## src/rtl/dcfifo_wr_ctrl.sv

```systemverilog
// Dual-clock FIFO write-side control: pointers, Gray export, and
// full / almost-full / level / overflow flags in the write domain.
module dcfifo_wr_ctrl #(
  parameter int ADDR_WIDTH         = 4,
  parameter int ALMOST_FULL_MARGIN = 2
) (
  input  logic                  clk,
  input  logic                  rst,
  input  logic                  wr_en,
  input  logic [ADDR_WIDTH:0]   rd_ptr_gray_sync,
  output logic                  mem_we,
  output logic [ADDR_WIDTH-1:0] wr_addr,
  output logic [ADDR_WIDTH:0]   wr_ptr_gray,
  output logic                  full,
  output logic                  almost_full,
  output logic [ADDR_WIDTH:0]   wr_level,
  output logic                  wr_err
);

  localparam int A     = ADDR_WIDTH;
  localparam int PW    = ADDR_WIDTH + 1;
  localparam int DEPTH = 1 << ADDR_WIDTH;
  localparam logic [A:0] AF_TH = PW'(DEPTH - ALMOST_FULL_MARGIN);

  logic [A:0] wr_bin;
  logic [A:0] wr_bin_next;
  logic [A:0] gray_next;
  logic [A:0] rd_bin;
  logic [A:0] level_next;
  logic       full_next;

  assign mem_we      = wr_en & ~full;
  assign wr_addr     = wr_bin[A-1:0];
  assign wr_bin_next = wr_bin + PW'(mem_we);
  assign gray_next   = wr_bin_next ^ (wr_bin_next >> 1);

  // Each binary bit is the XOR of all Gray bits at or above it.
  always_comb begin
    rd_bin = '0;
    for (int i = 0; i <= A; i++) begin
      rd_bin[i] = ^(rd_ptr_gray_sync >> i);
    end
  end

  assign level_next = wr_bin_next - rd_bin;
  assign full_next  = (gray_next ==
    {~rd_ptr_gray_sync[A:A-1], rd_ptr_gray_sync[A-2:0]});

  always_ff @(posedge clk) begin
    if (!rst) begin
      wr_bin      <= '0;
      wr_ptr_gray <= '0;
      full        <= 1'b0;
      almost_full <= 1'b0;
      wr_level    <= '0;
      wr_err      <= 1'b0;
    end else begin
      wr_bin      <= wr_bin_next;
      wr_ptr_gray <= gray_next;
      full        <= full_next;
      almost_full <= (level_next >= AF_TH);
      wr_level    <= level_next;
      wr_err      <= wr_en & full;
    end
  end

endmodule

```

## config.mk

```make
export PLATFORM = ihp-sg13g2
export DESIGN_NAME = dcfifo_wr_ctrl
export DESIGN_NICKNAME = d
export VERILOG_FILES = /design/src/rtl/dcfifo_wr_ctrl.sv
export SDC_FILE = /design/constraint.sdc
export NUM_CORES = 1
export LEC_CHECK = 0
export BUFFER_PORTS_ARGS = -buffer_cell sg13g2_buf_2
export CORE_MARGIN = 20
export CORE_UTILIZATION = 56
export CTS_CLUSTER_DIAMETER = 200
export DETAILED_ROUTE_END_ITERATION = 16
export PLACE_DENSITY_LB_ADDON = 0.2
export SLEW_MARGIN = 10
export SYNTH_ARGS = -nofsm -noshare
export SYNTH_HDL_FRONTEND = slang
export SYNTH_SLANG_ARGS = --single-unit
```

## constraint.sdc

```tcl
create_clock -name clk -period 2.3 [get_ports clk]
set_clock_uncertainty 0.15 [all_clocks]
set_input_delay 0.345 -clock clk [delete_from_list [all_inputs] [get_ports clk]]
set_output_delay 0.345 -clock clk [all_outputs]
set_load 0.01 [all_outputs]
```

## ihp-sg13g2_excerpts/config.mk

```make
# Excerpt of ihp-sg13g2/config.mk
# A value set with ?= is a default, which the design's own settings replace.
export DONT_USE_CELLS += \
sg13g2_lgcp_1 \
sg13g2_sighold \
sg13g2_slgcp_1 \
sg13g2_dfrbp_2
export IO_PLACER_V ?= Metal2
export IO_PLACER_H ?= Metal3
export MIN_ROUTING_LAYER    ?= Metal2
export MAX_ROUTING_LAYER    ?= Metal5
```

## ihp-sg13g2_excerpts/tech.lef

```lef
# Excerpt of ihp-sg13g2/lef/sg13g2_tech.lef
LAYER Metal2
  TYPE ROUTING ;
  DIRECTION VERTICAL ;
  PITCH 0.48 ;
  WIDTH 0.20 ;
END Metal2
LAYER Metal3
  TYPE ROUTING ;
  DIRECTION HORIZONTAL ;
  PITCH 0.42 ;
  WIDTH 0.20 ;
END Metal3
LAYER Metal4
  TYPE ROUTING ;
  DIRECTION VERTICAL ;
  PITCH 0.48 ;
  WIDTH 0.20 ;
END Metal4
LAYER Metal5
  TYPE ROUTING ;
  DIRECTION HORIZONTAL ;
  PITCH 0.42 ;
  WIDTH 0.20 ;
END Metal5
# Excerpt of ihp-sg13g2/lef/sg13g2_stdcell.lef
SITE CoreSite
  CLASS CORE ;
  SIZE 0.48 BY 3.78 ;
END CoreSite
```

## ihp-sg13g2_excerpts/setRC.tcl

```tcl
# Excerpt of ihp-sg13g2/setRC.tcl
# Resistance in kohm and capacitance in pF, per um of wire. Final timing uses extracted values instead.
set_layer_rc -layer Metal2 -resistance 2.53519E-03 -capacitance 1.69121E-04
set_layer_rc -layer Metal3 -resistance 1.54329E-03 -capacitance 1.82832E-04
set_layer_rc -layer Metal4 -resistance 6.31424E-04 -capacitance 1.66454E-04
set_layer_rc -layer Metal5 -resistance 6.84051E-04 -capacitance 8.57431E-05
set_wire_rc -signal -resistance 2.07259E-03 -capacitance 1.73072E-04
set_wire_rc -clock -resistance 2.48603E-03 -capacitance 1.44812E-04
```

## ihp-sg13g2_excerpts/cells.lib

```liberty
/* Excerpt of the cell library that the flow read, with its values unchanged. Cells: for some kinds
   of gate, the type with the most instances after synthesis of the first run. It also covers part
   of the worst setup path after layout of the first run. Some of that path's arcs have their delay
   table, with only the index points near the path's slews and loads. Of an arc's conditions, only
   those that set its delay on the path are kept. Everything else is left out. */
/* ihp-sg13g2/lib/sg13g2_stdcell_typ_1p20V_25C.lib */
library (sg13g2_stdcell_typ_1p20V_25C) {
  delay_model : table_lookup;
  capacitive_load_unit (1,pf);
  leakage_power_unit : "1pW";
  time_unit : "1ns";
  voltage_unit : "1V";
  input_threshold_pct_fall : 50;
  input_threshold_pct_rise : 50;
  nom_temperature : 25;
  nom_voltage : 1.2;
  output_threshold_pct_fall : 50;
  output_threshold_pct_rise : 50;
  slew_lower_threshold_pct_fall : 20;
  slew_lower_threshold_pct_rise : 20;
  slew_upper_threshold_pct_fall : 80;
  slew_upper_threshold_pct_rise : 80;
  operating_conditions (sg13g2_stdcell_typ_1p20V_25C) {
    process : 1;
    temperature : 25;
    voltage : 1.2;
  }
  lu_table_template (TIMING_DELAY_7x7ds1) {
    variable_1 : input_net_transition;
    variable_2 : total_output_net_capacitance;
  }
  cell (sg13g2_a21oi_1) {
    area : 9.072;
    pin (Y) {
      direction : "output";
      function : "!((A1*A2)+B1)";
      timing () {
        related_pin : "B1";
        timing_sense : negative_unate;
        timing_type : combinational;
        when : "(A1 * !A2)";
        cell_fall (TIMING_DELAY_7x7ds1) {
          index_1 ("0.0186, 0.0966");
          index_2 ("0.001, 0.0234");
          values ( \
            "0.0222611, 0.0743531", \
            "0.0440485, 0.120523" \
          );
        }
      }
    }
    pin (A1) {
      direction : "input";
      capacitance : 0.00301392;
    }
    pin (A2) {
      direction : "input";
      capacitance : 0.00304949;
    }
    pin (B1) {
      direction : "input";
      capacitance : 0.00287829;
    }
  }
  cell (sg13g2_buf_2) {
    area : 9.072;
    pin (X) {
      direction : "output";
      function : "A";
      timing () {
        related_pin : "A";
        timing_sense : positive_unate;
        timing_type : combinational;
        cell_rise (TIMING_DELAY_7x7ds1) {
          index_1 ("0.0186, 0.0966, 0.174");
          index_2 ("0.001, 0.0468");
          values ( \
            "0.0560683, 0.126202", \
            "0.0935084, 0.164723", \
            "0.117733, 0.190429" \
          );
        }
      }
    }
    pin (A) {
      direction : "input";
      capacitance : 0.00261926;
    }
  }
  cell (sg13g2_dfrbpq_1) {
    area : 48.9888;
    cell_leakage_power : 510.516;
    pin (Q) {
      direction : "output";
      function : "IQ";
    }
    pin (CLK) {
      direction : "input";
      capacitance : 0.00276968;
    }
    pin (D) {
      direction : "input";
      capacitance : 0.00141962;
    }
    pin (RESET_B) {
      direction : "input";
      capacitance : 0.00508666;
    }
    ff (IQ,IQN) {
      clear : "RESET_B'";
      clocked_on : "CLK";
      next_state : "D";
    }
  }
  cell (sg13g2_mux2_1) {
    area : 18.144;
    pin (X) {
      direction : "output";
      function : "(!S*A0)+(S*A1)";
      timing () {
        related_pin : "S";
        timing_sense : negative_unate;
        timing_type : combinational;
        when : "(A0 * !A1)";
        cell_fall (TIMING_DELAY_7x7ds1) {
          index_1 ("0.0966, 0.174, 0.3294");
          index_2 ("0.001, 0.0234");
          values ( \
            "0.171992, 0.237997", \
            "0.193266, 0.259153", \
            "0.223782, 0.289763" \
          );
        }
      }
    }
    pin (A0) {
      direction : "input";
      capacitance : 0.00278055;
    }
    pin (A1) {
      direction : "input";
      capacitance : 0.00288461;
    }
    pin (S) {
      direction : "input";
      capacitance : 0.00505031;
    }
  }
  cell (sg13g2_nand3b_1) {
    area : 12.7008;
    pin (Y) {
      direction : "output";
      function : "!(!A_N*B*C)";
      timing () {
        related_pin : "C";
        timing_sense : negative_unate;
        timing_type : combinational;
        cell_fall (TIMING_DELAY_7x7ds1) {
          index_1 ("0.0186, 0.0966");
          index_2 ("0.0234, 0.039");
          values ( \
            "0.196311, 0.289526", \
            "0.226951, 0.320666" \
          );
        }
      }
    }
    pin (A_N) {
      direction : "input";
      capacitance : 0.00222256;
    }
    pin (B) {
      direction : "input";
      capacitance : 0.00297309;
    }
    pin (C) {
      direction : "input";
      capacitance : 0.00298984;
    }
  }
  cell (sg13g2_nor2_1) {
    area : 7.2576;
    cell_leakage_power : 82.9235;
    pin (Y) {
      direction : "output";
      function : "!(A+B)";
    }
    pin (A) {
      direction : "input";
      capacitance : 0.00304068;
    }
    pin (B) {
      direction : "input";
      capacitance : 0.00291906;
    }
  }
  cell (sg13g2_nor3_2) {
    area : 16.3296;
    pin (Y) {
      direction : "output";
      function : "!(A+B+C)";
      timing () {
        related_pin : "C";
        timing_sense : negative_unate;
        timing_type : combinational;
        cell_rise (TIMING_DELAY_7x7ds1) {
          index_1 ("0.174, 0.3294");
          index_2 ("0.001, 0.0468, 0.078");
          values ( \
            "0.0837911, 0.313448, 0.451341", \
            "0.103388, 0.372808, 0.514885" \
          );
        }
      }
    }
    pin (A) {
      direction : "input";
      capacitance : 0.00575969;
    }
    pin (B) {
      direction : "input";
      capacitance : 0.0057518;
    }
    pin (C) {
      direction : "input";
      capacitance : 0.00557185;
    }
  }
  cell (sg13g2_or2_1) {
    area : 9.072;
    pin (X) {
      direction : "output";
      function : "(A+B)";
      timing () {
        related_pin : "B";
        timing_sense : positive_unate;
        timing_type : combinational;
        cell_rise (TIMING_DELAY_7x7ds1) {
          index_1 ("0.174, 0.3294");
          index_2 ("0.001, 0.0234");
          values ( \
            "0.107793, 0.174958", \
            "0.137422, 0.208057" \
          );
        }
      }
    }
    pin (A) {
      direction : "input";
      capacitance : 0.00246875;
    }
    pin (B) {
      direction : "input";
      capacitance : 0.00229712;
    }
  }
  cell (sg13g2_xnor2_1) {
    area : 14.5152;
    cell_leakage_power : 194.767;
    pin (Y) {
      direction : "output";
      function : "!(A^B)";
      timing () {
        related_pin : "B";
        timing_sense : non_unate;
        timing_type : combinational;
        cell_rise (TIMING_DELAY_7x7ds1) {
          index_1 ("0.174, 0.3294, 0.6408");
          index_2 ("0.0234, 0.039");
          values ( \
            "0.250497, 0.341779", \
            "0.310498, 0.410206", \
            "0.402467, 0.524303" \
          );
        }
      }
    }
    pin (A) {
      direction : "input";
      capacitance : 0.00562179;
    }
    pin (B) {
      direction : "input";
      capacitance : 0.00508831;
    }
  }
}
```

; ---- Cells and area after synthesis of the first run, for the excerpt's cell types
[synth_cells_by_type]
columns = lib_cell, n, area_um2
row1 = xnor2_1, 18, 261.3
row2 = dfrbpq_1, 17, 832.8
row3 = nor2_1, 17, 123.4
row4 = a21oi_1, 7, 63.5
row5 = mux2_1, 3, 54.4
row6 = or2_1, 3, 27.2
row7 = nor3_2, 2, 32.7
row8 = nand3b_1, 2, 25.4
row9 = buf_2, 2, 18.1
row10 = types not in the excerpt (25), 83, 901.7
row11 = total, 154, 2340.5

; ---- Worst setup path after layout of the first run, arc by arc
; Extracted parasitics: loads include the wires, and delays are computed at the effective capacitance, not at the whole load.
[layout_path_start]
path_type = input to register
input_arrival_ns = 0.3450
[layout_arcs]
columns = lib_cell, pins, edges, input_wire_delay_ns, input_slew_ns, fanout, output_load_pF, arc_delay_ns, t_out_ns
row1 = buf_2, A to X, rise to rise, 0.0000, 0.0001, 3, 0.0118, 0.0636, 0.4087
row2 = nand3b_1, C to Y, rise to fall, 0.0001, 0.0340, 6, 0.0305, 0.2445, 0.6533
row3 = nor3_2, C to Y, fall to rise, 0.0005, 0.2684, 5, 0.0324, 0.2693, 0.9231
row4 = xnor2_1, B to Y, rise to rise, 0.0003, 0.2591, 6, 0.0249, 0.2927, 1.2161
row5 = or2_1, B to X, rise to rise, 0.0002, 0.2532, 1, 0.0036, 0.1310, 1.3473
row6 = a21oi_1, B1 to Y, rise to fall, 0.0000, 0.0338, 1, 0.0071, 0.0419, 1.3893
row7 = nor4_2, A to Y, fall to rise, 0.0001, 0.0787, 1, 0.0056, 0.1587, 1.5481
row8 = mux2_1, S to X, rise to fall, 0.0000, 0.1127, 2, 0.0091, 0.2003, 1.7484
row9 = o21ai_1, B1 to Y, fall to rise, 0.0001, 0.0515, 1, 0.0024, 0.0417, 1.7902
[layout_path_end]
t_arrival_ns = 1.7902
required_time_ns = 2.1992
setup_slack_ns = 0.4090

==> flow_metrics.py, run 1 <==
metrics = {
    "setup_path": {
        "crit_buf_inv": 1,
        "cp-start-kind": "primary input",
        "critPathMaxStageDelay_ns": 0.29,
        "r2r_setup_slack_ns": 0.41,
        "worst-path-max-fanout": 6,
        "r2r_start": "full",
        "timing.rr.end": "almost_full",
        "path_cells": "buf_2 -> nand3b_1 -> nor3_2 -> xnor2_1 -> or2_1 -> a21oi_1 -> nor4_2 -> mux2_1 -> o21ai_1",
        "arrival_ns": 1.79,
        "cp_top_family": "simple AND/OR/NAND/NOR gates",
        "cp-end-kind": "flop",
        "crit_required_ns": 2.20,
        "critPathKind": "in -> reg",
        "critPathSlowestCell": "xnor2_1",
        "ff2ff_path_depth": 8,
    },
    "sta": {
        "period_share": 0.822,
        "tightest_slew_ns": 0.295,
        "holdWs_ns": 0.168,
        "fin_tns_setup_ns": 0,
        "fmax_mhz": 529,
        "drv_fanout": 0,
        "finalSetupViolCount": 0,
        "slew_viol_final": 0,
        "maxSlewHeadroom": 0.882,
        "layout_min_cycle_time_ns": 1.89,
        "rsz0062_at_grt": "false",
        "hold_violations": 0,
    },
    "synth": {
        "netlist_area_um2": 2340,
        "syn_inst": 154,
        "synth_compound_area_frac": 0.0969,
        "synth_seq_cells": 17,
        "seq_area_frac_synth": 0.356,
        "yosys.area_share.simple": 0.271,
        "yosys_warnings": 1,
        "syn_avg_cell_area_um2": 15.2,
        "synth_ff_type": "dfrbpq_1",
        "synth.distinct_cells": 34,
        "synthXorXnorAreaFrac": 0.143,
        "synth.area.mux_share": 0.0403,
        "synth_comb_area_leader": "simple AND/OR/NAND/NOR gates",
    },
    "worst_hold_path": {
        "hp-start": "full",
        "hold_path_class": "reg -> reg",
        "holdPathEnd": "wr_err",
        "min_path_cells": 1,
    },
    "clock_network": {
        "cts_resized": 0,
        "h-tree-depth": 2,
        "clk_pin_slew_ns": 0.05,
        "cts_inserted_buffers": 5,
        "clkSinkCount": 17,
        "clock_path_buffers": 2,
        "insertion_delay_ns": 0.18,
        "cts_setup_buffers": 0,
        "root_buffer": "buf_2",
        "cts_tree": "done",
        "cts_hold_buf": 0,
    },
    "pwr": {
        "p_switching_mw": 0.158,
        "power_frac_comb": 0.230,
        "static-leakage-power_nw": 87.5,
        "power_density_nw_per_um2": 267,
        "p_seq_frac": 0.615,
        "cell_internal_pwr_mw": 0.549,
        "max-vdd-ir-drop_v": 0.000952,
        "p_clk_frac": 0.155,
        "p_sw_frac": 0.224,
    },
    "die": {
        "start_util": 0.602,
        "coreArea_um2": 3890,
        "die_w_um": 105,
        "dieArea_um2": 11000,
        "ioPinCount": 26,
        "n_tap_cell": 0,
        "die-height_um": 105,
        "fp-row-count": 16,
    },
    "global_routing": {
        "grt_pass1_wl_um": 6670,
        "grt_max_degree": 9,
        "grt_pass1_vias": 1117,
        "antenna_found_initial": 0,
        "grt_use_total": 0.0542,
        "gr-total-overflow": 0,
    },
    "drt": {
        "dr.pass1.iters": 4,
        "drc": 0,
        "wl_metal3_um": 1760,
        "avgViaCountPerCell": 5.53,
        "wl_um": 3990,
        "wl_metal2_um": 2100,
        "vias": 1118,
        "drtIter0Drc": 127,
        "wl_metal4_um": 126,
        "wire_per_inst_um": 19.7,
        "ant_nets": 0,
        "top_layer": "Metal4",
    },
    "placed_design": {
        "dp_hpwl_um": 3280,
        "io_buffers": 25,
        "place.gp.congestion": 0.487,
    },
    "layout": {
        "syn2layout_area_growth_pct": 13.1,
        "drive_above_1_share": 0.193,
        "nNetsFinal": 209,
        "postLayoutCoreUtil": 0.681,
        "diodes": 0,
        "fillers": 210,
    },
    "job": {
        "drv_cap": 0,
    },
    "outcome": {
        "status": "complete, no violations",
    },
}
kinds of logic (layout without fill, tap and decap cells):
kind of cell / Yosys count / after routing
buffers and inverters: 19 / 51
other: 1 / 17
AND/OR/NAND/NOR: 66 / 66
flip-flops: 17 / 17
AO/OA/AOI/OAI: 23 / 23
XOR/XNOR: 23 / 23
multiplexers: 5 / 5
power by group through the flow:
| stage | combinational [mW] | clock [mW] | sequential, mW |
|---|---|---|---|
| after floorplan | 0.118 | 0 | 0.447 |
| after global placement | 0.159 | 0 | 0.441 |
| after detailed placement | 0.162 | 0 | 0.441 |
| after CTS | 0.163 | 0.115 | 0.435 |
| after global routing | 0.180 | 0.125 | 0.436 |
| final | 0.163 | 0.110 | 0.435 |
cell usage after synthesis, types with 3 or more instances:
library cell   n  area, um^2
nor2_1        17         123
nand2b_1       6        54.4
dfrbpq_1      17         833
buf_1          4        29.0
mux2_1         3        54.4
nand2_1        8        58.1
buf_8          3        70.8
nand3_1        7        63.5
or2_1          3        27.2
o21ai_1       11        99.8
inv_1          9        49.0
and2_1         5        45.4
xnor2_1       18         261
xor2_1         5        72.6
a21oi_1        7        63.5
layout make-up:
cell class | instances | area, um^2 | share of cell area
clock inverters | 3 | 16.3 | 0.00617
inverters | 9 | 49.0 | 0.0185
repair buffers | 34 | 292 | 0.110
multi-input cells | 117 | 1290 | 0.487
clock buffers | 5 | 45.4 | 0.0171
tie cells | 17 | 123 | 0.0466
flip-flops and latches | 17 | 833 | 0.315
registers in the layout, summed over array words and instances (netlist names):
register	cells
almost_full	1
full	1
wr_ptr_gray	5
wr_err	1
wr_level	5
wr_bin	4
per-stage QoR:
step	power, mW	area (um^2)	cells	worst slack [ns]
after CTS	0.713	2650	202	0.419
final	0.708	2650	202	0.409
after global routing	0.740	2650	202	0.234
after floorplan	0.565	2460	170	0.481
after global placement	0.600	2590	194	0.326
after detailed placement	0.604	2590	194	0.243
metal layers:
metal | GRT usage | up-vias
Metal2 | 0.145 | 488
Metal1 | - | 604
Metal4 | 0 | 0
Metal5 | 0 | -
Metal3 | 0.0804 | 26
worst max path at each step:
stage          cells after the start          end  slack (ns)           startpoint
6_report                           9  almost_full        0.41                wr_en
5_1_grt                            8  almost_full        0.23                 full
4_1_cts                            8  almost_full        0.42                 full
3_5_place_dp                       9  almost_full        0.24                wr_en
3_3_place_gp                       9  almost_full        0.33                wr_en
2_1_floorplan                      9  almost_full        0.48  rd_ptr_gray_sync[4]
cells in the final DEF (no fill, tap or decap):
cell / n
buf_1: 9
tiehi: 17
xnor2_1: 18
and3_1: 2
nand2_2: 1
nand2b_1: 6
and2_1: 5
dfrbpq_1: 17
nor2b_1: 2
nor3_2: 2
nor2_1: 17
a21oi_1: 7
nand4_1: 2
nand2_1: 8
and4_1: 2
or2_1: 3
nor4_2: 2
a221oi_1: 2
nor3_1: 2
nand3_1: 7
buf_2: 30
o21ai_1: 11
nor2_2: 1
nand3b_1: 2
or3_2: 1
inv_1: 12
mux2_1: 3
xor2_1: 5
nor4_1: 1
mux2_2: 2
a21o_1: 1
a22oi_1: 2
worst register-to-register path: cells and delay by family, from the launching register on:
kind / cells / stage delay [ns]
simple gates: 4 / 0.83
xor+xnor: 1 / 0.29
compound gates: 2 / 0.08
flops: 1 / 0.21
mux: 1 / 0.20
(Power assumes the default switching activity.)
==> inputs of run 2 (changes only) <==
==> constraint.sdc (replaced) <==
create_clock -name clk -period 1.9 [get_ports clk]
set_clock_uncertainty 0.15 [all_clocks]
set_input_delay 0.285 -clock clk [delete_from_list [all_inputs] [get_ports clk]]
set_output_delay 0.285 -clock clk [all_outputs]
set_load 0.01 [all_outputs]
==> run 2 against run 1 <==
Wire length up 6.6%. First-iteration DRC count down 25%. Critical path depth down 1. Die area unchanged. Clock power up 25%. Utilization up 1.3 points. Sequential power up 21%. Worst hold slack worse by 0.046 ns. Critical path type is now reg -> reg. Critical endpoint unchanged.
==> flow_metrics.py, run 2 (synthesis gave the netlist of run 1 again) <==
metrics = {
    "sta": {
        "tightest_slew_ns": 0.259,
        "holdWs_ns": 0.123,
        "slew_viol_final": 0,
        "layout_min_cycle_time_ns": 1.71,
        "drv_fanout": 0,
        "fmax_mhz": 584,
        "hold_violations": 0,
        "fin_tns_setup_ns": 0,
        "fin_ws_ns": 0.186,
        "rsz0062_at_grt": "false",
        "finalSetupViolCount": 0,
        "period_share": 0.902,
        "maxSlewHeadroom": 0.897,
    },
    "setup_path": {
        "r2r_start": "full",
        "worst-path-max-fanout": 5,
        "arrival_ns": 1.63,
        "ff2ff_path_depth": 8,
        "critPathKind": "reg -> reg",
        "cp-start-kind": "flop",
        "crit_required_ns": 1.81,
        "cp-end-kind": "flop",
        "r2r_setup_slack_ns": 0.19,
        "timing.rr.end": "almost_full",
    },
    "layout": {
        "postLayoutCoreUtil": 0.694,
        "layout_commonest_cell": "buf_2",
        "nNetsFinal": 216,
        "diodes": 0,
        "layout_common_cells": "buf_2 (30), xnor2_1 (18), nor2_1 (17), dfrbpq_1 (17), tiehi (17)",
        "drive_above_1_share": 0.187,
        "syn2layout_area_growth_pct": 15.3,
        "reg_top3": "wr_level x5, wr_ptr_gray x5, wr_bin x4",
    },
    "worst_hold_path": {
        "hold_path_class": "in -> reg",
        "min_path_cells": 2,
        "holdPathEnd": "wr_err",
        "hp-start": "wr_en",
    },
    "pwr": {
        "p_sw_frac": 0.229,
        "power_frac_comb": 0.232,
        "cell_internal_pwr_mw": 0.667,
        "p_clk_frac": 0.160,
        "power_density_nw_per_um2": 321,
        "p_seq_frac": 0.609,
        "fin_total_pwr_mw": 0.865,
        "static-leakage-power_nw": 87.9,
        "p_switching_mw": 0.198,
        "max-vdd-ir-drop_v": 0.00191,
    },
    "clock_network": {
        "h-tree-depth": 2,
        "cts_resized": 0,
        "clock_path_buffers": 2,
        "cts_tree": "done",
        "insertion_delay_ns": 0.19,
        "cts_inserted_buffers": 5,
        "root_buffer": "buf_2",
        "clkSinkCount": 17,
        "cts_setup_buffers": 0,
        "cts_hold_buf": 0,
        "clk_pin_slew_ns": 0.05,
    },
    "drt": {
        "drtIter0Drc": 95,
        "wire_per_inst_um": 20.3,
        "avgViaCountPerCell": 5.53,
        "drc": 0,
        "wl_um": 4250,
        "ant_nets": 0,
        "dr.pass1.iters": 4,
        "vias": 1156,
    },
    "global_routing": {
        "grtUsagemetal4": 0,
        "antenna_found_initial": 0,
        "grt_pass1_wl_um": 6850,
        "grt_max_degree": 9,
        "use_metal3": 0.0827,
        "grt_use_total": 0.0568,
        "gr-max-usage-layer": "Metal2",
        "use_metal2": 0.155,
        "grt_pass1_vias": 1151,
        "gr-total-overflow": 0,
    },
    "placed_design": {
        "io_buffers": 25,
        "place.gp.congestion": 0.486,
        "dp_hpwl_um": 3420,
        "post-place-ws_ns": 0.0905,
    },
    "die": {
        "die_w_um": 105,
        "fp-row-count": 16,
        "start_util": 0.602,
        "dieArea_um2": 11000,
        "ioPinCount": 26,
        "n_tap_cell": 0,
        "coreArea_um2": 3890,
        "die-height_um": 105,
    },
    "job": {
        "drv_cap": 0,
    },
    "outcome": {
        "status": "complete, no violations",
    },
}
[run 2: area by class of cell]
type,instances,area (um^2)
clock buffers,5,45.4
clock inverters,3,16.3
fillers,194,1190
inverters,9,49.0
multi-input cells,117,1290
flip-flops and latches,17,833
tie cells,17,123
repair buffers,41,343
[run 2: how the worst max path moves through the flow]
stage,start,end,slack (ns),depth (start not counted)
4_1_cts,full,almost_full,0.20,8
6_report,full,almost_full,0.19,8
5_1_grt,full,almost_full,0.06,10
2_1_floorplan,rd_ptr_gray_sync[4],almost_full,0.14,9
3_5_place_dp,wr_en,almost_full,0.09,9
3_3_place_gp,wr_en,almost_full,0.16,11
[run 2: routing by layer]
layer / routed length, um / vias up / part of all wire
Metal1: - / 615 / -
Metal2: 2310 / 517 / 0.54
Metal3: 1870 / 24 / 0.44
Metal4: 73 / 0 / 0.017
Metal5: 0 / - / 0
[run 2: power groups by stage]
stage                     sequential [mW]  clock [mW]  combinational [mW]
after floorplan                     0.541           0               0.143
final                               0.527       0.138               0.200
after global routing                0.527       0.158               0.222
after detailed placement            0.534           0               0.200
after CTS                           0.527       0.141               0.200
after global placement              0.534           0               0.195
[run 2: critical path: stages (launching register included)]
cell and delay (ns):
dfrbpq_1 0.22, nand3b_1 0.25, o21ai_1 0.17, nand3_1 0.15
a21o_1 0.17, and4_1 0.11, nor4_2 0.14, mux2_1 0.20
o21ai_1 0.04
[run 2: through the flow]
stage | cells | area, um^2
after floorplan | 170 | 2460
after global placement | 201 | 2640
after detailed placement | 201 | 2640
after CTS | 209 | 2700
after global routing | 209 | 2700
final | 209 | 2700
==> inputs of run 3 (changes only) <==
--- a/config.mk
+++ b/config.mk
@@ -10,7 +10,7 @@
 export CORE_UTILIZATION = 56
 export CTS_CLUSTER_DIAMETER = 200
 export DETAILED_ROUTE_END_ITERATION = 16
-export PLACE_DENSITY_LB_ADDON = 0.2
+export PLACE_DENSITY_LB_ADDON = 0.12
 export SLEW_MARGIN = 10
 export SYNTH_ARGS = -nofsm -noshare
 export SYNTH_HDL_FRONTEND = slang
==> run 3 against run 2 <==
Utilization is essentially flat. Sequential cell count is the same. Critical path depth grew 2. Worst setup slack gained 0.012 ns. Register-to-register slack is essentially flat. Fmax grew 0.72%. Combinational power is essentially flat. Power shrank 0.51%. Via count shrank 1.1%. Wire length shrank 4.7%. Critical endpoint unchanged.
==> flow_metrics.py, run 3 (synthesis gave the netlist of run 1 again) <==
metrics = {
    "setup_path": {
        "critPathMaxStageDelay_ns": 0.22,
        "path_cells": "nand2b_1 -> buf_1 -> buf_1 -> nand3_1 -> o21ai_1 -> nor3_2 -> and4_1 -> nor4_2 -> mux2_1 -> o21ai_1",
        "critPathSlowestCell": "dfrbpq_1",
        "worst-path-max-fanout": 6,
        "cp-end-kind": "flop",
        "cp-start-kind": "flop",
        "crit_buf_inv": 2,
        "critPathKind": "reg -> reg",
        "crit_required_ns": 1.81,
        "arrival_ns": 1.61,
        "cp_top_family": "simple AND/OR/NAND/NOR gates",
    },
    "sta": {
        "period_share": 0.895,
        "hold_violations": 0,
        "layout_min_cycle_time_ns": 1.70,
        "maxSlewHeadroom": 0.905,
        "drv_fanout": 0,
        "fin_tns_setup_ns": 0,
        "fmax_mhz": 588,
        "tightest_slew_ns": 0.239,
        "rsz0062_at_grt": "false",
        "finalSetupViolCount": 0,
        "slew_viol_final": 0,
    },
    "global_routing": {
        "antenna_found_initial": 0,
        "grt_pass1_vias": 1230,
        "grt_pass1_wl_um": 6890,
        "gr-total-overflow": 0,
        "grt_max_degree": 9,
        "grt_use_total": 0.0567,
    },
    "die": {
        "die-height_um": 105,
        "n_tap_cell": 0,
        "ioPinCount": 26,
        "coreArea_um2": 3890,
        "fp-row-count": 16,
        "start_util": 0.602,
        "die_w_um": 105,
        "dieArea_um2": 11000,
    },
    "clock_network": {
        "cts_hold_buf": 0,
        "root_buffer": "buf_2",
        "cts_resized": 0,
        "cts_inserted_buffers": 5,
        "cts_tree": "done",
        "clock_path_buffers": 2,
        "cts_setup_buffers": 0,
        "clk_pin_slew_ns": 0.05,
        "h-tree-depth": 2,
        "clkSinkCount": 17,
        "insertion_delay_ns": 0.18,
    },
    "drt": {
        "wire_per_inst_um": 19.4,
        "ant_nets": 0,
        "vias": 1143,
        "wl_um": 4050,
        "drtIter0Drc": 37,
        "dr.pass1.iters": 4,
        "drc": 0,
        "avgViaCountPerCell": 5.47,
    },
    "layout": {
        "nNetsFinal": 216,
        "layout_commonest_cell": "buf_2",
        "syn2layout_area_growth_pct": 15.3,
        "drive_above_1_share": 0.191,
        "reg_top3": "wr_level x5, wr_ptr_gray x5, wr_bin x4",
        "diodes": 0,
        "multiInputGateArea_um2": 1290,
        "fillers": 216,
        "layout_common_cells": "buf_2 (31), xnor2_1 (18), nor2_1 (17), dfrbpq_1 (17), tiehi (17)",
        "seq_area_um2": 833,
        "fin_area_um2": 2700,
    },
    "placed_design": {
        "place.gp.congestion": 0.499,
        "io_buffers": 25,
        "dp_hpwl_um": 3340,
        "place_area_um2": 2640,
    },
    "pwr": {
        "power_density_nw_per_um2": 319,
        "static-leakage-power_nw": 84.4,
        "max-vdd-ir-drop_v": 0.00101,
    },
    "job": {
        "drv_cap": 0,
    },
    "worst_hold_path": {
        "hold_path_class": "in -> reg",
    },
    "outcome": {
        "status": "complete, no violations",
    },
}
## run 3: changes by cell type in the layout (fill, tap and decap cells not counted)
cell / previous run / this run
buf_1: 16 / 15
buf_2: 30 / 31
## run 3: area by class of cell
cell class,count,share of cell area
Sequential cell,17,0.308
Clock inverter,3,0.00605
Tie cell,17,0.0457
Inverter,9,0.0181
Timing Repair Buffer,41,0.128
Clock buffer,5,0.0168
Multi-Input combinational cell,117,0.477
## run 3: metrics by stage
| step | worst slack, ns | utilization | hold slack, ns | std cells | power [mW] |
|---|---|---|---|---|---|
| 3_5_place_dp | 0.120 | 0.678 | 0.172 | 201 | 0.735 |
| 3_3_place_gp | 0.155 | 0.678 | 0.151 | 201 | 0.730 |
| 6_report | 0.199 | 0.694 | 0.128 | 209 | 0.861 |
| 4_1_cts | 0.211 | 0.694 | 0.120 | 209 | 0.867 |
| 5_1_grt | 0.0586 | 0.694 | 0.115 | 209 | 0.902 |
| 2_1_floorplan | 0.141 | - | 0.158 | 170 | 0.684 |
## run 3: path summary, 6_finish.rpt
path	from	end	slack [ns]	cells past startpoint
min reg2reg	full	wr_err	0.19	1
min	wr_en	wr_err	0.13	2
max	full	almost_full	0.20	10
max reg2reg	full	almost_full	0.20	10
## run 3: where the power goes
| part | switching [mW] | total (mW) | internal, mW |
|---|---|---|---|
| Combinational | 0.110 | 0.200 | 0.0898 |
| Clock | 0.0763 | 0.133 | 0.0568 |
| Sequential | 0.00658 | 0.528 | 0.521 |
## run 3: metal layers
layer,vias up,global-route usage,routed length (um),share of wire
Metal4,0,0,79,0.019
Metal5,-,0,0,0
Metal1,616,-,-,-
Metal3,18,0.0854,1730,0.43
Metal2,509,0.150,2240,0.55
